The PDK used here is IHP SG13G2 with a modified .lib file: the timing, capacitance and power values were changed, while the .lef, .gds and wire RC files are unchanged. All results below are for the modified .lib, and differ from what the original PDK gives.

--- config.mk ---
export PLATFORM = ihp-sg13g2
export DESIGN_NAME = key_fifo_loader
export DESIGN_NICKNAME = d
export VERILOG_FILES = /design/src/rtl/fhe_acc_pkg.sv /design/src/rtl/key_stage_reg.sv /design/src/rtl/key_fifo_loader.sv
export SDC_FILE = /design/constraint.sdc
export NUM_CORES = 1
export LEC_CHECK = 0
export ABC_AREA = 0
export ABC_CLOCK_PERIOD_IN_PS = 3400
export BUFFER_PORTS_ARGS = -buffer_cell sg13g2_buf_2
export CAP_MARGIN = 20
export CORE_MARGIN = 25
export CORE_UTILIZATION = 55
export DETAILED_ROUTE_END_ITERATION = 16
export HOLD_SLACK_MARGIN = 0.08
export LIB_FILES = /design/modified/sg13g2_stdcell_typ_1p20V_25C.lib
export PLACE_DENSITY = 0.8
export SYNTH_ARGS = -nofsm -noshare
export SYNTH_HDL_FRONTEND = slang
export SYNTH_HIERARCHICAL = 1
export SYNTH_SLANG_ARGS = --single-unit
export TNS_END_PERCENT = 100
--- constraint.sdc ---
create_clock -name clk -period 3.4 [get_ports clk]
set_clock_uncertainty 0.1 [all_clocks]
set_input_delay 0.51 -clock clk [delete_from_list [all_inputs] [get_ports clk]]
set_output_delay 0.51 -clock clk [all_outputs]
set_load 0.005 [all_outputs]
--- src/rtl/fhe_acc_pkg.sv ---
// rtl/fhe_acc_pkg.sv - shared types and constants for the RLWE accumulator key path
package fhe_acc_pkg;

  localparam int BIT_WIDTH = 16;
  localparam int LINE_SIZE = 4;
  localparam int LINE_W    = BIT_WIDTH * LINE_SIZE;

  typedef logic [LINE_W-1:0] line_t;

  typedef enum logic [1:0] {
    IDLE  = 2'd0,
    LOAD  = 2'd1,
    FLUSH = 2'd2
  } state_t;

  localparam logic KEY_SEL_A = 1'b0;
  localparam logic KEY_SEL_B = 1'b1;

endpackage

--- src/rtl/key_stage_reg.sv ---
// rtl/key_stage_reg.sv - one-entry skid stage holding a key line and its target FIFO select
module key_stage_reg #(
  parameter int LINE_W = fhe_acc_pkg::LINE_W
) (
  input  logic              clk,
  input  logic              rstn,
  input  logic              push,
  input  logic [LINE_W-1:0] push_data,
  input  logic              push_sel,
  input  logic              pop,
  output logic              valid,
  output logic [LINE_W-1:0] data,
  output logic              sel
);

  logic              valid_q, valid_d;
  logic [LINE_W-1:0] data_q, data_d;
  logic              sel_q, sel_d;

  // A push in the same cycle as a pop replaces the entry, keeping the stage full.
  always_comb begin
    valid_d = valid_q;
    data_d  = data_q;
    sel_d   = sel_q;
    if (push) begin
      valid_d = 1'b1;
      data_d  = push_data;
      sel_d   = push_sel;
    end else if (pop) begin
      valid_d = 1'b0;
    end
  end

  always_ff @(posedge clk) begin
    if (!rstn) begin
      valid_q <= 1'b0;
      data_q  <= '0;
      sel_q   <= 1'b0;
    end else begin
      valid_q <= valid_d;
      data_q  <= data_d;
      sel_q   <= sel_d;
    end
  end

  assign valid = valid_q;
  assign data  = data_q;
  assign sel   = sel_q;

endmodule

--- src/rtl/key_fifo_loader.sv ---
// rtl/key_fifo_loader.sv - demultiplexes the interleaved poly-a/poly-b key stream into two key FIFOs
module key_fifo_loader #(
  parameter int LINE_W = fhe_acc_pkg::LINE_W,
  parameter int LEN_W  = 12,
  parameter int KEY_W  = 16
) (
  input  logic                   clk,
  input  logic                   rstn,
  input  logic                   start,
  input  logic [LEN_W-1:0]       length_lines,
  input  logic [KEY_W-1:0]       num_keys,
  input  logic                   in_valid,
  input  logic [LINE_W-1:0]      in_data,
  output logic                   in_ready,
  input  logic [1:0]             key_full,
  output logic [1:0]             key_wr_en,
  output logic [1:0][LINE_W-1:0] key_din,
  output logic                   busy,
  output logic                   done
);

  import fhe_acc_pkg::*;

  state_t           state_q, state_d;
  logic             sel_q, sel_d;
  logic [LEN_W-1:0] line_cnt_q, line_cnt_d;
  logic [KEY_W-1:0] key_cnt_q, key_cnt_d;
  logic [LEN_W-1:0] len_q, len_d;
  logic [KEY_W-1:0] nkeys_q, nkeys_d;
  logic             done_q, done_d;

  logic              stage_valid;
  logic [LINE_W-1:0] stage_data;
  logic              stage_sel;
  logic              write_fire;
  logic              accept;
  logic [LEN_W-1:0]  len_last;
  logic [KEY_W-1:0]  nkeys_last;

  assign len_last   = len_q - LEN_W'(1);
  assign nkeys_last = nkeys_q - KEY_W'(1);

  // Only the target FIFO's full flag gates the write; the other flag is ignored.
  assign write_fire = stage_valid && !key_full[stage_sel];
  assign in_ready   = (state_q == LOAD) && (!stage_valid || write_fire);
  assign accept     = in_valid && in_ready;

  key_stage_reg #(.LINE_W(LINE_W)) u_stage (
    .clk       (clk),
    .rstn      (rstn),
    .push      (accept),
    .push_data (in_data),
    .push_sel  (sel_q),
    .pop       (write_fire),
    .valid     (stage_valid),
    .data      (stage_data),
    .sel       (stage_sel)
  );

  always_comb begin
    state_d    = state_q;
    sel_d      = sel_q;
    line_cnt_d = line_cnt_q;
    key_cnt_d  = key_cnt_q;
    len_d      = len_q;
    nkeys_d    = nkeys_q;
    done_d     = 1'b0;
    case (state_q)
      IDLE: begin
        // A start coinciding with a done pulse is dropped so jobs never overlap.
        if (start && !done_q) begin
          len_d      = length_lines;
          nkeys_d    = num_keys;
          line_cnt_d = '0;
          key_cnt_d  = '0;
          sel_d      = KEY_SEL_A;
          if (num_keys == '0 || length_lines == '0) begin
            done_d = 1'b1;
          end else begin
            state_d = LOAD;
          end
        end
      end
      LOAD: begin
        if (accept) begin
          sel_d = ~sel_q;
          if (sel_q == KEY_SEL_B) begin
            if (line_cnt_q == len_last) begin
              line_cnt_d = '0;
              key_cnt_d  = key_cnt_q + KEY_W'(1);
              if (key_cnt_q == nkeys_last) begin
                state_d = FLUSH;
              end
            end else begin
              line_cnt_d = line_cnt_q + LEN_W'(1);
            end
          end
        end
      end
      FLUSH: begin
        if (write_fire) begin
          done_d  = 1'b1;
          state_d = IDLE;
        end
      end
      default: state_d = IDLE;
    endcase
  end

  always_ff @(posedge clk) begin
    if (!rstn) begin
      state_q    <= IDLE;
      sel_q      <= KEY_SEL_A;
      line_cnt_q <= '0;
      key_cnt_q  <= '0;
      len_q      <= '0;
      nkeys_q    <= '0;
      done_q     <= 1'b0;
    end else begin
      state_q    <= state_d;
      sel_q      <= sel_d;
      line_cnt_q <= line_cnt_d;
      key_cnt_q  <= key_cnt_d;
      len_q      <= len_d;
      nkeys_q    <= nkeys_d;
      done_q     <= done_d;
    end
  end

  always_comb begin
    key_wr_en = 2'b00;
    if (write_fire) begin
      key_wr_en[stage_sel] = 1'b1;
    end
  end

  assign key_din = {stage_data, stage_data};
  assign busy    = (state_q != IDLE);
  assign done    = done_q;

endmodule

--- ihp-sg13g2_excerpts/config.mk ---
# Excerpt of ihp-sg13g2/config.mk
# A value set with ?= is a default, which the design's own settings replace.
export DONT_USE_CELLS += \
sg13g2_lgcp_1 \
sg13g2_sighold \
sg13g2_slgcp_1 \
sg13g2_dfrbp_2
export MIN_ROUTING_LAYER    ?= Metal2
export MAX_ROUTING_LAYER    ?= Metal5
--- ihp-sg13g2_excerpts/tech.lef ---
# Excerpt of ihp-sg13g2/lef/sg13g2_tech.lef
LAYER Metal2
  TYPE ROUTING ;
  DIRECTION VERTICAL ;
  PITCH 0.48 ;
  WIDTH 0.20 ;
END Metal2
LAYER Metal3
  TYPE ROUTING ;
  DIRECTION HORIZONTAL ;
  PITCH 0.42 ;
  WIDTH 0.20 ;
END Metal3
LAYER Metal4
  TYPE ROUTING ;
  DIRECTION VERTICAL ;
  PITCH 0.48 ;
  WIDTH 0.20 ;
END Metal4
LAYER Metal5
  TYPE ROUTING ;
  DIRECTION HORIZONTAL ;
  PITCH 0.42 ;
  WIDTH 0.20 ;
END Metal5
# Excerpt of ihp-sg13g2/lef/sg13g2_stdcell.lef
SITE CoreSite
  CLASS CORE ;
  SIZE 0.48 BY 3.78 ;
END CoreSite
--- ihp-sg13g2_excerpts/setRC.tcl ---
# Excerpt of ihp-sg13g2/setRC.tcl
# Resistance in kohm and capacitance in pF, per um of wire. Final timing uses extracted values instead.
set_layer_rc -layer Metal2 -resistance 2.53519E-03 -capacitance 1.69121E-04
set_layer_rc -layer Metal3 -resistance 1.54329E-03 -capacitance 1.82832E-04
set_layer_rc -layer Metal4 -resistance 6.31424E-04 -capacitance 1.66454E-04
set_layer_rc -layer Metal5 -resistance 6.84051E-04 -capacitance 8.57431E-05
set_wire_rc -signal -resistance 2.07259E-03 -capacitance 1.73072E-04
set_wire_rc -clock -resistance 2.48603E-03 -capacitance 1.44812E-04
--- ihp-sg13g2_excerpts/modified/cells.lib ---
/* modified .lib (not the original values) */
/* Excerpt of the modified library that the flow read. Cells: for some kinds of gate, the type with
   the most instances after synthesis (run 1). Some cells of the worst setup path after layout (run
   1) are included. Some of that path's arcs have their delay table, with only the index points near
   the path's slews and loads. Of an arc's conditions, only those that set its delay on the path are
   kept. Further tables are examples, with their first few index points only. Everything else is
   left out. */
/* /design/modified/sg13g2_stdcell_typ_1p20V_25C.lib (modified) */
library (sg13g2_stdcell_typ_1p20V_25C) {
  delay_model : table_lookup;
  capacitive_load_unit (1,pf);
  leakage_power_unit : "1pW";
  time_unit : "1ns";
  voltage_unit : "1V";
  nom_voltage : 1.2;
  power_lut_template (POWER_7x7ds1) {
    variable_1 : input_transition_time;
    variable_2 : total_output_net_capacitance;
  }
  lu_table_template (TIMING_DELAY_7x7ds1) {
    variable_1 : input_net_transition;
    variable_2 : total_output_net_capacitance;
  }
  power_lut_template (passive_POWER_7x1ds1) {
    variable_1 : input_transition_time;
  }
  cell (sg13g2_a21oi_1) {
    area : 9.072;
    cell_leakage_power : 224.375;
    pin (Y) {
      direction : "output";
      function : "!((A1*A2)+B1)";
      max_capacitance : 0.3;
      internal_power () {
        related_pin : "B1";
        rise_power (POWER_7x7ds1) {
          index_1 ("0.0186, 0.0966, 0.174");
          index_2 ("0.001, 0.0234, 0.039");
          values ( \
            "0.00235911, 0.00282981, 0.00278639", \
            "0.00229658, 0.00256801, 0.00261854", \
            "0.00245858, 0.00248748, 0.00255008" \
          );
        }
      }
    }
    pin (A1) {
      direction : "input";
      capacitance : 0.00334545;
      rise_capacitance : 0.00331437;
      fall_capacitance : 0.00337653;
    }
    pin (A2) {
      direction : "input";
      capacitance : 0.00338493;
      rise_capacitance : 0.00343636;
      fall_capacitance : 0.00333351;
    }
    pin (B1) {
      direction : "input";
      capacitance : 0.0031949;
      rise_capacitance : 0.00327317;
      fall_capacitance : 0.00311665;
    }
  }
  cell (sg13g2_a21oi_2) {
    area : 14.5152;
    pin (Y) {
      direction : "output";
      function : "!((A1*A2)+B1)";
      max_capacitance : 0.6;
      timing () {
        related_pin : "A2";
        timing_sense : negative_unate;
        timing_type : combinational;
        cell_rise (TIMING_DELAY_7x7ds1) {
          index_1 ("0.0966, 0.174");
          index_2 ("0.001, 0.0468, 0.078");
          values ( \
            "0.0761921, 0.21229, 0.300034", \
            "0.091699, 0.23929, 0.327931" \
          );
        }
      }
    }
    pin (A1) {
      direction : "input";
      capacitance : 0.00645247;
      rise_capacitance : 0.0063915;
      fall_capacitance : 0.00651344;
    }
    pin (A2) {
      direction : "input";
      capacitance : 0.00674911;
      rise_capacitance : 0.00685021;
      fall_capacitance : 0.00664801;
    }
    pin (B1) {
      direction : "input";
      capacitance : 0.00626052;
      rise_capacitance : 0.00641763;
      fall_capacitance : 0.0061034;
    }
  }
  cell (sg13g2_and2_1) {
    area : 9.072;
    cell_leakage_power : 258.707;
    pin (X) {
      direction : "output";
      function : "(A*B)";
      max_capacitance : 0.3;
      timing () {
        related_pin : "A";
        timing_sense : positive_unate;
        timing_type : combinational;
        cell_rise (TIMING_DELAY_7x7ds1) {
          index_1 ("0.0186, 0.0966");
          index_2 ("0.001, 0.0234");
          values ( \
            "0.0576788, 0.117521", \
            "0.0856839, 0.146373" \
          );
        }
      }
    }
    pin (A) {
      direction : "input";
      capacitance : 0.00310192;
      rise_capacitance : 0.00310413;
      fall_capacitance : 0.0030997;
    }
    pin (B) {
      direction : "input";
      capacitance : 0.00309407;
      rise_capacitance : 0.00315919;
      fall_capacitance : 0.00302894;
    }
  }
  cell (sg13g2_buf_1) {
    area : 7.2576;
    cell_leakage_power : 207.396;
    pin (X) {
      direction : "output";
      function : "A";
      max_capacitance : 0.3;
      timing () {
        related_pin : "A";
        timing_sense : positive_unate;
        timing_type : combinational;
        cell_fall (TIMING_DELAY_7x7ds1) {
          index_1 ("0.0186, 0.0966, 0.174, 0.3294");
          index_2 ("0.0234, 0.039, 0.0648, 0.108");
          values ( \
            "0.0830761, 0.109936, 0.154129, 0.228032", \
            "0.109445, 0.136355, 0.180584, 0.254497", \
            "0.125867, 0.152862, 0.197209, 0.271091", \
            "0.149834, 0.176755, 0.221151, 0.295058" \
          );
        }
      }
    }
    pin (A) {
      direction : "input";
      capacitance : 0.00248973;
      rise_capacitance : 0.002522;
      fall_capacitance : 0.00245746;
    }
  }
  cell (sg13g2_dfrbpq_1) {
    area : 48.9888;
    cell_leakage_power : 464.57;
    pin (Q) {
      direction : "output";
      function : "IQ";
      max_capacitance : 0.3;
      timing () {
        related_pin : "CLK";
        timing_sense : non_unate;
        timing_type : rising_edge;
        cell_fall (TIMING_DELAY_7x7ds1) {
          index_1 ("0.0186, 0.0966, 0.174");
          index_2 ("0.0234, 0.039");
          values ( \
            "0.131744, 0.153551", \
            "0.155517, 0.17741", \
            "0.171427, 0.193296" \
          );
        }
      }
    }
    pin (CLK) {
      direction : "input";
      capacitance : 0.00301895;
      rise_capacitance : 0.00323659;
      fall_capacitance : 0.00276504;
      internal_power () {
        rise_power (passive_POWER_7x1ds1) {
          index_1 ("0.0186, 0.0966");
          values ( \
            "0.0145818, 0.0140719" \
          );
        }
      }
    }
    pin (D) {
      direction : "input";
      capacitance : 0.00154739;
      rise_capacitance : 0.00153639;
      fall_capacitance : 0.00155839;
    }
    pin (RESET_B) {
      direction : "input";
      capacitance : 0.00554446;
      rise_capacitance : 0.00555528;
      fall_capacitance : 0.00553543;
    }
    ff (IQ,IQN) {
      clear : "RESET_B'";
      clocked_on : "CLK";
      next_state : "D";
    }
  }
  cell (sg13g2_inv_1) {
    area : 5.4432;
    cell_leakage_power : 85.6844;
    pin (Y) {
      direction : "output";
      function : "!(A)";
      max_capacitance : 0.3;
      timing () {
        related_pin : "A";
        timing_sense : negative_unate;
        timing_type : combinational;
        cell_rise (TIMING_DELAY_7x7ds1) {
          index_1 ("0.0186, 0.0966, 0.174");
          index_2 ("0.001, 0.0234");
          values ( \
            "0.0170687, 0.0704644", \
            "0.0330617, 0.105725", \
            "0.0410512, 0.133655" \
          );
        }
      }
    }
    pin (A) {
      direction : "input";
      capacitance : 0.00235131;
      rise_capacitance : 0.00239374;
      fall_capacitance : 0.00230888;
    }
  }
  cell (sg13g2_mux2_1) {
    area : 18.144;
    cell_leakage_power : 337.484;
    pin (X) {
      direction : "output";
      function : "(!S*A0)+(S*A1)";
      max_capacitance : 0.3;
      timing () {
        related_pin : "S";
        timing_sense : positive_unate;
        timing_type : combinational;
        when : "(!A0 * A1)";
        cell_fall (TIMING_DELAY_7x7ds1) {
          index_1 ("0.0186, 0.0966");
          index_2 ("0.001, 0.0234, 0.039");
          values ( \
            "0.0876671, 0.141023, 0.170251", \
            "0.112363, 0.165904, 0.195432" \
          );
        }
      }
      timing () {
        related_pin : "S";
        timing_sense : negative_unate;
        timing_type : combinational;
        when : "(A0 * !A1)";
        cell_fall (TIMING_DELAY_7x7ds1) {
          index_1 ("0.0186, 0.0966");
          index_2 ("0.001, 0.0234");
          values ( \
            "0.112272, 0.165794", \
            "0.139314, 0.192778" \
          );
        }
      }
    }
    pin (A0) {
      direction : "input";
      capacitance : 0.00314202;
      rise_capacitance : 0.00319;
      fall_capacitance : 0.00309403;
    }
    pin (A1) {
      direction : "input";
      capacitance : 0.00325961;
      rise_capacitance : 0.0033074;
      fall_capacitance : 0.00321182;
    }
    pin (S) {
      direction : "input";
      capacitance : 0.00570685;
      rise_capacitance : 0.00575915;
      fall_capacitance : 0.00565455;
    }
  }
  cell (sg13g2_nand2_1) {
    area : 7.2576;
    cell_leakage_power : 99.1196;
    pin (Y) {
      direction : "output";
      function : "!(A*B)";
      max_capacitance : 0.3;
      timing () {
        related_pin : "A";
        timing_sense : negative_unate;
        timing_type : combinational;
        cell_fall (TIMING_DELAY_7x7ds1) {
          index_1 ("0.174, 0.3294");
          index_2 ("0.001, 0.0234");
          values ( \
            "0.0414368, 0.126755", \
            "0.0525004, 0.162008" \
          );
        }
      }
      internal_power () {
        related_pin : "B";
        rise_power (POWER_7x7ds1) {
          index_1 ("0.0186, 0.0966, 0.174");
          index_2 ("0.001, 0.0234");
          values ( \
            "0.00163043, 0.00175375", \
            "0.00150292, 0.00163996", \
            "0.00160016, 0.00158842" \
          );
        }
      }
    }
    pin (A) {
      direction : "input";
      capacitance : 0.00337654;
      rise_capacitance : 0.00342534;
      fall_capacitance : 0.00332774;
    }
    pin (B) {
      direction : "input";
      capacitance : 0.0034844;
      rise_capacitance : 0.00362236;
      fall_capacitance : 0.00334643;
    }
  }
  cell (sg13g2_nor2_1) {
    area : 7.2576;
    cell_leakage_power : 151.75;
    pin (Y) {
      direction : "output";
      function : "!(A+B)";
      max_capacitance : 0.3;
    }
    pin (A) {
      direction : "input";
      capacitance : 0.00337515;
      rise_capacitance : 0.00334352;
      fall_capacitance : 0.00340679;
    }
    pin (B) {
      direction : "input";
      capacitance : 0.00324016;
      rise_capacitance : 0.00332197;
      fall_capacitance : 0.00315833;
    }
  }
  cell (sg13g2_nor4_2) {
    area : 21.7728;
    pin (Y) {
      direction : "output";
      function : "!(A+B+C+D)";
      max_capacitance : 0.6;
      timing () {
        related_pin : "A";
        timing_sense : negative_unate;
        timing_type : combinational;
        cell_rise (TIMING_DELAY_7x7ds1) {
          index_1 ("0.0186, 0.0966");
          index_2 ("0.001, 0.0468");
          values ( \
            "0.110092, 0.382253", \
            "0.135293, 0.407999" \
          );
        }
      }
    }
    pin (A) {
      direction : "input";
      capacitance : 0.00639236;
      rise_capacitance : 0.00631851;
      fall_capacitance : 0.00646619;
    }
    pin (B) {
      direction : "input";
      capacitance : 0.00634605;
      rise_capacitance : 0.00632679;
      fall_capacitance : 0.0063653;
    }
    pin (C) {
      direction : "input";
      capacitance : 0.00629599;
      rise_capacitance : 0.00632717;
      fall_capacitance : 0.00626481;
    }
    pin (D) {
      direction : "input";
      capacitance : 0.00614271;
      rise_capacitance : 0.00634773;
      fall_capacitance : 0.00593768;
    }
  }
  cell (sg13g2_o21ai_1) {
    area : 9.072;
    cell_leakage_power : 230.485;
    pin (Y) {
      direction : "output";
      function : "!((A1+A2)*B1)";
      max_capacitance : 0.3;
      timing () {
        related_pin : "A1";
        timing_sense : negative_unate;
        timing_type : combinational;
        cell_rise (TIMING_DELAY_7x7ds1) {
          index_1 ("0.0186, 0.0966");
          index_2 ("0.001, 0.0234");
          values ( \
            "0.0715204, 0.239281", \
            "0.102023, 0.273954" \
          );
        }
      }
    }
    pin (A1) {
      direction : "input";
      capacitance : 0.00418072;
      rise_capacitance : 0.00429558;
      fall_capacitance : 0.00406586;
    }
    pin (A2) {
      direction : "input";
      capacitance : 0.00414234;
      rise_capacitance : 0.00437415;
      fall_capacitance : 0.00391054;
    }
    pin (B1) {
      direction : "input";
      capacitance : 0.00397994;
      rise_capacitance : 0.00409153;
      fall_capacitance : 0.00386835;
    }
  }
  cell (sg13g2_or3_1) {
    area : 12.7008;
    cell_leakage_power : 137.773;
    pin (X) {
      direction : "output";
      function : "(A+B+C)";
      max_capacitance : 0.3;
      timing () {
        related_pin : "A";
        timing_sense : positive_unate;
        timing_type : combinational;
        cell_rise (TIMING_DELAY_7x7ds1) {
          index_1 ("0.0186, 0.0966");
          index_2 ("0.001, 0.0234, 0.039");
          values ( \
            "0.0477717, 0.0978258, 0.130171", \
            "0.0780271, 0.128373, 0.160689" \
          );
        }
      }
    }
    pin (A) {
      direction : "input";
      capacitance : 0.00233481;
      rise_capacitance : 0.00234433;
      fall_capacitance : 0.00232529;
    }
    pin (B) {
      direction : "input";
      capacitance : 0.00227487;
      rise_capacitance : 0.00230794;
      fall_capacitance : 0.00224179;
    }
    pin (C) {
      direction : "input";
      capacitance : 0.00216277;
      rise_capacitance : 0.00224945;
      fall_capacitance : 0.0020761;
    }
  }
  cell (sg13g2_tiehi) {
    area : 7.2576;
    cell_leakage_power : 55.1628;
    pin (L_HI) {
      direction : "output";
      function : "1";
    }
  }
  cell (sg13g2_xnor2_1) {
    area : 14.5152;
    cell_leakage_power : 307.732;
    pin (Y) {
      direction : "output";
      function : "!(A^B)";
      max_capacitance : 0.3;
      timing () {
        related_pin : "A";
        timing_sense : non_unate;
        timing_type : combinational;
        cell_rise (TIMING_DELAY_7x7ds1) {
          index_1 ("0.0186, 0.0966, 0.174");
          index_2 ("0.001, 0.0234, 0.039");
          values ( \
            "0.0342695, 0.117441, 0.174099", \
            "0.0516208, 0.137707, 0.194594", \
            "0.0623997, 0.155211, 0.212589" \
          );
        }
      }
    }
    pin (A) {
      direction : "input";
      capacitance : 0.00483474;
      rise_capacitance : 0.00486328;
      fall_capacitance : 0.0048062;
    }
    pin (B) {
      direction : "input";
      capacitance : 0.00437595;
      rise_capacitance : 0.00439426;
      fall_capacitance : 0.00435763;
    }
  }
}
The following results are with the modified .lib, not the original.
The excerpt's cells in the synthesized netlist (run 1)
Cells by type: dfrbpq_1 (count 126, area of all instances 6172.6 um^2); nand2_1 (count 115, area of all instances 834.6 um^2); buf_1 (count 96, area of all instances 696.7 um^2); a21oi_1 (count 88, area of all instances 798.3 um^2); nor2_1 (count 42, area of all instances 304.8 um^2); a21oi_2 (count 33, area of all instances 479.0 um^2); and2_1 (count 29, area of all instances 263.1 um^2); inv_1 (count 24, area of all instances 130.6 um^2); mux2_1 (count 23, area of all instances 417.3 um^2); xnor2_1 (count 19, area of all instances 275.8 um^2); o21ai_1 (count 11, area of all instances 99.8 um^2); or3_1 (count 5, area of all instances 63.5 um^2); nor4_2 (count 4, area of all instances 87.1 um^2); tiehi (count 2, area of all instances 14.5 um^2); other types (22) (count 250, area of all instances 2848.3 um^2); total (count 867, area of all instances 13486.1 um^2).

Slew, load and delay along the final worst setup path (run 1)
Extracted parasitics: loads include the wires, and delays are computed at the effective capacitance, not at the whole load.

Path type: register -> register. Clock arrival at the launching flip-flop: 0.2777 ns.

Arc by arc: dfrbpq_1 (arc CLK to Q, transitions rise to fall, wire delay to the input 0.0000 ns, input slew 0.0173 ns, fanout 7, load 0.0378 pF, arc delay 0.1510 ns); nor4_2 (arc A to Y, transitions fall to rise, wire delay to the input 0.0008 ns, input slew 0.0764 ns, fanout 5, load 0.0242 pF, arc delay 0.2664 ns); nand2_1 (arc A to Y, transitions rise to fall, wire delay to the input 0.0004 ns, input slew 0.2512 ns, fanout 2, load 0.0136 pF, arc delay 0.1018 ns); mux2_1 (arc S to X, transitions fall to fall, wire delay to the input 0.0001 ns, input slew 0.0808 ns, fanout 1, load 0.0053 pF, arc delay 0.1176 ns); a221oi_1 (arc B2 to Y, transitions fall to rise, wire delay to the input 0.0000 ns, input slew 0.0334 ns, fanout 2, load 0.0136 pF, arc delay 0.2180 ns); nand4_1 (arc C to Y, transitions rise to fall, wire delay to the input 0.0002 ns, input slew 0.2209 ns, fanout 6, load 0.0327 pF, arc delay 0.2528 ns); buf_1 (arc A to X, transitions fall to fall, wire delay to the input 0.0006 ns, input slew 0.2421 ns, fanout 5, load 0.0275 pF, arc delay 0.1433 ns); buf_1 (arc A to X, transitions fall to fall, wire delay to the input 0.0003 ns, input slew 0.0717 ns, fanout 8, load 0.0667 pF, arc delay 0.1747 ns); a21oi_2 (arc A2 to Y, transitions fall to rise, wire delay to the input 0.0012 ns, input slew 0.1615 ns, fanout 1, load 0.0086 pF, arc delay 0.1132 ns); mux2_1 (arc S to X, transitions rise to fall, wire delay to the input 0.0001 ns, input slew 0.0705 ns, fanout 1, load 0.0031 pF, arc delay 0.1352 ns).

Arrival: 1.9553 ns. Required time: 3.5038 ns. Path slack: 1.5485 ns.

The following results are with the modified .lib, not the original.
==> results by stage, run 1 <==
Pwr:
- Summed over all cells, the static leakage comes to 656 nW.
- Per report_power, the clock group accounts for 39.9% of the total.
- The power share of the sequential group is 53.6%.
- After layout, the design draws a total of 5.19 mW.
- Summed over all nets, the switching power comes to 0.813 mW.
- The internal portion of total power is 4.38 mW.
- Power spread over the standard cell area amounts to 303 nW/µm².
- Of the total power, combinational logic draws 6.4%.
- The switching portion of total power is 15.7%.
- Across the VDD grid, the largest voltage drop is 0.00566 V.

Global route:
- The number of antenna violations at the first check in global routing is 0.
- The number of global-route vias before repair is 6723.
- For this run the aggregate overflow at the end of global routing stands at 0.
- The most heavily used metal layer in global routing is Metal2.
- Entering global routing, the biggest net connects 17 pins.
- The wire length of the first global-routing pass is 46.1 mm.
- For this run, global-route usage on Metal4 was measured as 0.281%.
- The fraction of Metal3 tracks used by global routing is 13.8%.
- Across every metal layer, demand over resource in global routing totals 9.43%.
- The global-route track usage on Metal2 is 24.9%.

Drt:
- The first TritonRoute pass finished after 4 iterations.
- The routed wire length is 30.5 mm.
- In this run, the number of DRC markers left after iteration 0 of detailed routing was 391.
- The number of nets with antenna violations after detailed routing is 0.
- Dividing the detail-routed wire length by the instance count gives 25.3 µm.
- The number of design rule violations left after detail routing is 0.
- Dividing the detail-routed via count by the number of cells gives 5.51.
- The number of vias in the routed layout is 6641.

CTS:
- The CTS clock-pin slew for the worst setup and hold paths is 0.02 ns.
- The number of gates given a new drive strength after cts is 0.
- The clock net sink count is 126.
- The number of buffers inserted by hold repair at cts is 0.
- In this run the clock root is driven by a sg13g2_buf_8.
- The buffer levels on the longest clock path is 3.
- The later pin in the worst-skew pair is clocked with a latency of 0.28 ns.
- The TritonCTS clock tree is built.
- The number of levels in the clock H-tree is 5.
- In this run, CTS created clock tree buffers numbering 49.
- The number of post-CTS setup repair buffers is 0.

Die:
- The die covers 42700 µm².
- The flow inserted 0 tap cells.
- 231 I/O pins were placed.
- The horizontal die dimension is 207 µm.
- The initial core utilization is 55.8%.
- The chip height is 207 µm.
- The initialized floorplan defines 41 standard-cell rows.
- The region available for standard cell placement spans 24200 µm².

STA:
- The post-route fraction of the period consumed by the critical path is 54.5%.
- The hold violation count in the final report is 0.
- The number of max-fanout violations in the final report is 1.
- Setup repair after global routing left no endpoint under its margin.
- The aggregate negative setup slack is 0 ns.
- The number of max-slew violations in the final report is 0.
- The setup-violating endpoint count in the final report is 0.
- The routed design could run at a clock period as short as 1.85 ns.
- The relative slew slack is 82.3%.
- The upper clock frequency limit is 0.540 GHz.
- The transition time at the pin with the least slew margin is 0.443 ns.

Worst setup path:
- The critical path launch point is len_q[0].
- The reg-to-reg critical path startpoint is len_q[0].
- The maximum net fanout on the critical path is 8.
- Across all register-to-register paths, the minimum setup slack is 1.55 ns.
- The endpoint class of the critical path is a flop.
- The worst setup path is launched from a flop.
- The arrival time at the worst endpoint is 1.96 ns.
- The critical path class is reg2reg.
- Data on the critical path is required at its endpoint by 3.50 ns.

Placed design:
- The number of buffers added on ports is 230.
- The final RePlAce weighted congestion is 0.609.
- Detailed placement ended at an HPWL of 24.6 mm.

Cells and area:
- The most frequent standard cell in the layout excluding fill and tap cells is sg13g2_buf_2.
- The number of antenna cells inserted is 0.
- The count of filler cells inserted in the layout is 1167.
- The area overhead of the layout relative to synthesis is 27.1%.
- The share of cells above drive strength 1 is 26.6%.
- The library cells used most frequently in the layout, excluding fill and tap cells, are sg13g2_buf_2, sg13g2_dfrbpq_1, sg13g2_tiehi, sg13g2_nand2_1, sg13g2_a21oi_1.
- The net count of the finished layout is 1304.

Yosys:
- After synthesis, the cell types taking the most area are sg13g2_dfrbpq_1, sg13g2_nand2_1, sg13g2_a21oi_1.
- The synthesized netlist devotes 11.5% of its cell area to compound gates.
- The post-synthesis instance area is 13500 µm².
- The mean instance size in the synthesized netlist is 15.6 µm².
- In this run, synthesis produced a sequential element count of 126.
- The cell taking the most area after synthesis is sg13g2_dfrbpq_1.
- The fraction of the yosys area taken by sequential cells is 45.8%.
- The netlist uses 36 different library cells.
- The share of synthesized area spent on multiplexers is 3.09%.
- The simple-gate portion of the synthesized area is 25.2%.
- The synthesized netlist devotes 3.87% of its cell area to XOR and XNOR gates.
- The most used flip-flop cell after synthesis is sg13g2_dfrbpq_1.
- By area, the combinational part of the netlist is dominated by simple AND/OR/NAND/NOR gates.
- The total of warnings raised by yosys is 4.
- The synthesized instance count is 867.
- The fraction of synthesized cell area taken by the top area cell type is 45.8%.

Min path:
- In this run the worst hold path is classified as reg2reg.
- The startpoint of the most critical hold path is len_q[11].

Status:
- The checks that failed: max-fanout violations.
- The flow ran to the end, but the final reports show violations.

Run:
- The number of maximum-capacitance violations is 0.
## registers in the layout, summed over array words and instances, names as in the netlist, 2 cells and up
register / flops
u_stage/data: 64
key_cnt_q: 16
nkeys_q: 16
len_q: 12
line_cnt_q: 12
state_q: 2
## cells in the mapped netlist (9+ instances only)
library cell / number
sg13g2_dfrbpq_1: 126
sg13g2_nand2_1: 115
sg13g2_buf_1: 96
sg13g2_a21oi_1: 88
sg13g2_nand2b_1: 69
sg13g2_nand3_1: 52
sg13g2_nor2_1: 42
sg13g2_a21oi_2: 33
sg13g2_and2_1: 29
sg13g2_inv_1: 24
sg13g2_mux2_1: 23
sg13g2_xnor2_1: 19
sg13g2_xor2_1: 17
sg13g2_nand4_1: 16
sg13g2_nor3_1: 11
sg13g2_nor4_1: 11
sg13g2_o21ai_1: 11
sg13g2_nor2b_1: 10
sg13g2_buf_8: 9
## metal layers
| metal | wire length [µm] | up-vias | part of all wire (%) |
|---|---|---|---|
| Metal1 | - | 3507 | - |
| Metal2 | 17200 | 2999 | 56 |
| Metal3 | 12300 | 135 | 40 |
| Metal4 | 950 | 0 | 3.1 |
| Metal5 | 0 | - | 0 |
## critical path, cell delays in order (launching register included)
cell and delay (ns):
sg13g2_dfrbpq_1 0.15, sg13g2_nor4_2 0.27, sg13g2_nand2_1 0.10, sg13g2_mux2_1 0.12
sg13g2_a221oi_1 0.22, sg13g2_nand4_1 0.25, sg13g2_buf_1 0.14, sg13g2_buf_1 0.17
sg13g2_a21oi_2 0.11, sg13g2_mux2_1 0.14
## worst paths after layout
path | endpoint | depth (start not counted)
max reg2reg | key_cnt_q[13] | 9
max | key_cnt_q[13] | 9
min | len_q[11] | 2
min reg2reg | len_q[11] | 2
## final cells by class
class	instances	area, µm²	area share, %
multi-input cells	589	5880	34.3
flip-flops and latches	126	6170	36.0
clock buffers	51	1520	8.88
tie cells	126	914	5.33
inverters	25	138	0.804
repair buffers	289	2510	14.7
## power by group through the flow
stage	Combinational, mW	Sequential, mW	Clock [mW]
after floorplan	0.233	2.78	0
after global placement	0.322	2.80	0
after detailed placement	0.328	2.80	0
after CTS	0.331	2.78	2.09
after global routing	0.368	2.79	2.17
final	0.334	2.78	2.07
## cells by family (layout without fill, tap and decap cells)
kind of cell,Yosys count,count (layout)
buf+inv,150,365
xor+xnor,36,36
other cells,2,126
mux,23,23
flops,126,126
simple gates,384,384
compound gates,146,146
## metrics by stage
step                util (%)  hold WS [ns]  cell area [µm²]  std cells  worst slack (ns)
floorplan                  -        0.0917            14400        991              1.81
global placement        64.6         0.105            15600       1155              1.37
detailed placement      64.6         0.104            15600       1155              1.32
CTS                     70.9         0.107            17100       1206              1.58
global route            70.9         0.124            17100       1206              1.39
finish                  70.9         0.105            17100       1206              1.55
Note: power is estimated with default switching activity, not from simulation.
==> run 2: changes to the inputs <==
- ABC_AREA: 0 -> 1
- ABC_CLOCK_PERIOD_IN_PS: 3400 -> 1900
- CORE_UTILIZATION: 55 -> 54
- PLACE_DENSITY: 0.8 -> 0.78
- clock period: 3.4 -> 1.9 ns (I/O delays scaled with it)
The following results are with the modified .lib, not the original.
==> results by stage, run 2 <==
CTS:
- The clock net sink count was 126 (unchanged).
- The CTS clock-pin slew for the worst setup and hold paths was 0.02 ns (about the same).
- The clock latency on the worst-skew pair is 0.28 ns (about the same).
- The number of levels in the clock H-tree came to 5 (unchanged).
- The TritonCTS buffer count is 49 (unchanged).
- TritonCTS built the clock tree.
- The cell chosen for the clock root is sg13g2_buf_8.
- The buffer levels on the longest clock path is 3 (unchanged).

Die:
- The horizontal die dimension is 210 µm (+1.4%).
- The site row count is 41 (unchanged).
- The initial core utilization came to 55.8% (about the same).
- The core box area came to 24600 µm² (+1.8%).
- The area of the die is 43900 µm² (+2.9%).
- The count of inserted tapcells was 0 (unchanged).
- The number of placed I/O pins came to 231 (unchanged).
- The chip height was 210 µm (+1.4%).

STA:
- The hold violation count in the final report is 0 (unchanged).
- The transition time at the pin with the least slew margin is 0.204 ns (-0.239 ns).
- The number of max-fanout violations in the final report came to 1 (unchanged).
- The final critical path time including I/O delays and setup was 1.46 ns (-0.392 ns).
- The aggregate negative setup slack came to 0 ns (unchanged).
- The upper clock frequency limit is 0.685 GHz (+27%).
- The relative slew slack is 91.8% (+9.5 points).
- The post-route fraction of the period consumed by the critical path was 76.8% (+22 points).
- Setup repair after global routing left no endpoint under its margin.
- The setup-violating endpoint count in the final report is 0 (unchanged).
- The number of max-slew violations in the final report is 0 (unchanged).

Yosys:
- Sorting the synthesized cells by area gives the leading types as sg13g2_dfrbpq_1, sg13g2_nand2_1, sg13g2_inv_1.
- The biggest area contributor in the post-synthesis netlist is sg13g2_dfrbpq_1.
- In the synthesized netlist the dominant register cell turns out to be sg13g2_dfrbpq_1.
- The synthesized instance count is 1019 (+18%).
- The fraction of synthesized cell area taken by the top area cell type is 44.9% (-0.86 points).
- The number of distinct library cell variants in the gate-level netlist after synthesis was 25 (-31%).
- The post-synthesis instance area is 13700 µm² (+1.9%).
- The most common cell in the synthesized netlist is sg13g2_nand2_1.
- The mean instance size in the synthesized netlist is 13.5 µm² (-13%).
- The fraction of the yosys area taken by sequential cells is 44.9% (-0.86 points).
- The total of warnings raised by yosys is 4 (unchanged).
- The number of synthesized register bits is 126 (unchanged).
- Counting instances in the post-synthesis netlist gives the leading cell types as sg13g2_nand2_1, sg13g2_inv_1, sg13g2_dfrbpq_1.

Cells and area:
- The number of flip-flops under the largest register name is 64 (unchanged).
- The share of cells above drive strength 1 came to 26.0% (-0.59 points).
- The count of filler cells inserted in the layout came to 1102 (-5.6%).
- Leaving out fill and tap cells, the most frequent cell in the layout is sg13g2_nand2_1.
- The number of nets in the finished design is 1539 (+18%).
- The area growth from synthesis to layout is 35.1%.
- In the layout the commonest cells are sg13g2_nand2_1, sg13g2_buf_2, sg13g2_inv_1, sg13g2_dfrbpq_1, sg13g2_tiehi.
- The number of antenna cells inserted is 0 (unchanged).

Status:
- The flow ran to the end, but the final reports show violations.
- The checks that failed: max-fanout violations.

Placed design:
- The number of buffers added on ports was 230 (unchanged).
- The final RePlAce weighted congestion came to 0.617 (+1.3%).
- The post-DP HPWL is 23.2 mm (-5.8%).

Drt:
- The number of nets with antenna violations after detailed routing is 0 (unchanged).
- The per-cell routed wire length was 21.7 µm (-14%).
- The topmost layer with routed signal wires is Metal4.
- The routed wire length came to 31.2 mm (+2.5%).
- The Metal2 layer wirelength in the final routing is 17.1 mm (-0.57%).
- The routed wire length on Metal3 was 12.9 mm (+4.8%).
- The number of design rule violations left after detail routing is 0 (unchanged).
- The number of vias in the routed layout came to 7034 (+5.9%).
- The sum of Metal4 wire segment lengths after detailed routing is 1.21 mm (+28%).
- The number of optimization iterations in the first detailed-route pass is 4 (unchanged).
- The per-cell via count in the routed design is 4.88 (-11%).
- The violation count after the first detailed-route iteration is 392 (+0.26%).

Worst setup path:
- The nature of the critical path startpoint is a flop.
- The arrival time at the worst endpoint is 1.57 ns (-0.39 ns).
- The critical path class is reg2reg.
- The worst register-to-register path begins at state_q[1].
- The most critical setup path has its startpoint at state_q[1].
- The required time of the critical path is 2.01 ns (-1.49 ns).
- STA classifies the critical path endpoint as a flop.
- The maximum net fanout on the critical path is 8 (unchanged).

Pwr:
- The power density over cell area was 602 nW/µm² (+99%).
- The post-route total power is 11.2 mW (+120%).
- The leakage power is 642 nW (-2.0%).
- The peak supply drop came to 0.00750 V (+32%).

Min path:
- The type of the worst min-delay path is in2reg.
- In this run the most critical hold path is launched from length_lines[2].

Global route:
- The wire length of the first global-routing pass is 47.7 mm (+3.6%).
- The global-route congestion overflow total is 0 (unchanged).
- The number of antenna violations at the first check in global routing is 0 (unchanged).
- The number of global-route vias before repair is 6952 (+3.4%).
- The pin count of the biggest net entering global routing was 17 (unchanged).
- The combined global-route utilization of all metal layers is 9.35% (-0.079 points).

Run:
- The number of maximum-capacitance violations is 0 (unchanged).
-- run 2: changes by cell type in the layout (fill, tap and decap cells not counted), moves of 43 or more --
cell,previous run,this run
sg13g2_dlygate4sd3_1,0,66
sg13g2_nand2_2,0,56
sg13g2_inv_1,24,188
sg13g2_nand2_1,115,295
sg13g2_nand2b_1,69,26
sg13g2_a21oi_1,88,0
-- run 2: area by class of cell --
cell class	instances	area, µm²	share of cell area [%]
clock buffers	51	1520	8.20
inverters	215	1240	6.71
multi-input cells	578	5180	27.9
flip-flops and latches	126	6170	33.3
tie cells	126	914	4.93
repair buffers	345	3530	19.0
-- run 2: cells by family (layout without fill, tap and decap cells) --
group                  Yosys count  in the layout  share of synthesized area, %
XOR/XNOR                        44             44                          4.65
other                            2            126                         0.106
AND/OR/NAND/NOR                476            476                          28.5
buffers and inverters          313            611                          17.3
AO/OA/AOI/OAI                   58             58                          4.49
flip-flops                     126            126                          44.9
-- run 2: repair_timing --
action | CTS | global route
hold buffers | 65 | 1
setup buffers | 0 | 0
hold endpoints to repair | 65 | 1
resized for setup | 0 | 0
-- run 2: metrics by stage --
step	util [%]	setup slack (ns)	area, µm²	hold slack, ns	std cells
finish	75.4	0.440	18600	0.0851	1441
floorplan	-	0.621	14600	0.102	1143
global route	75.4	0.292	18600	0.0852	1441
global placement	64.8	0.394	16000	0.110	1324
CTS	75.3	0.427	18500	0.0803	1440
detailed placement	64.8	0.317	16000	0.114	1324
-- run 2: report_power, final --
| group | internal, mW | switching (mW) |
|---|---|---|
| clock network | 2.66 | 1.06 |
| logic | 0.766 | 1.20 |
| registers | 5.34 | 0.159 |
-- run 2: per-layer routing --
metal | vias up | global-route usage (%)
Metal5 | - | 0
Metal4 | 0 | 0.216
Metal3 | 181 | 13.9
Metal2 | 3067 | 24.4
Metal1 | 3786 | -
-- run 2: path summary, 6_finish.rpt --
kind | to | slack, ns | cells past startpoint
worst min-delay path | len_q[2] | 0.09 | 5
worst min register to register | u_stage/sel | 0.12 | 4
worst max register to register | key_cnt_q[8] | 0.44 | 16
worst max-delay path | key_cnt_q[8] | 0.44 | 16
-- run 2: critical path, cell delays in order (launching register included) --
cell	delay, ns
sg13g2_dfrbpq_1	0.13
sg13g2_nor2_1	0.18
sg13g2_inv_1	0.09
sg13g2_nor2_2	0.13
sg13g2_inv_1	0.15
sg13g2_nand2_1	0.04
sg13g2_nand2_1	0.09
sg13g2_inv_4	0.06
sg13g2_nand2_2	0.06
sg13g2_inv_4	0.04
sg13g2_buf_2	0.09
sg13g2_nand2_2	0.04
sg13g2_inv_2	0.03
sg13g2_nand3_1	0.06
sg13g2_nand2_1	0.03
sg13g2_nand3_1	0.04
sg13g2_inv_1	0.02
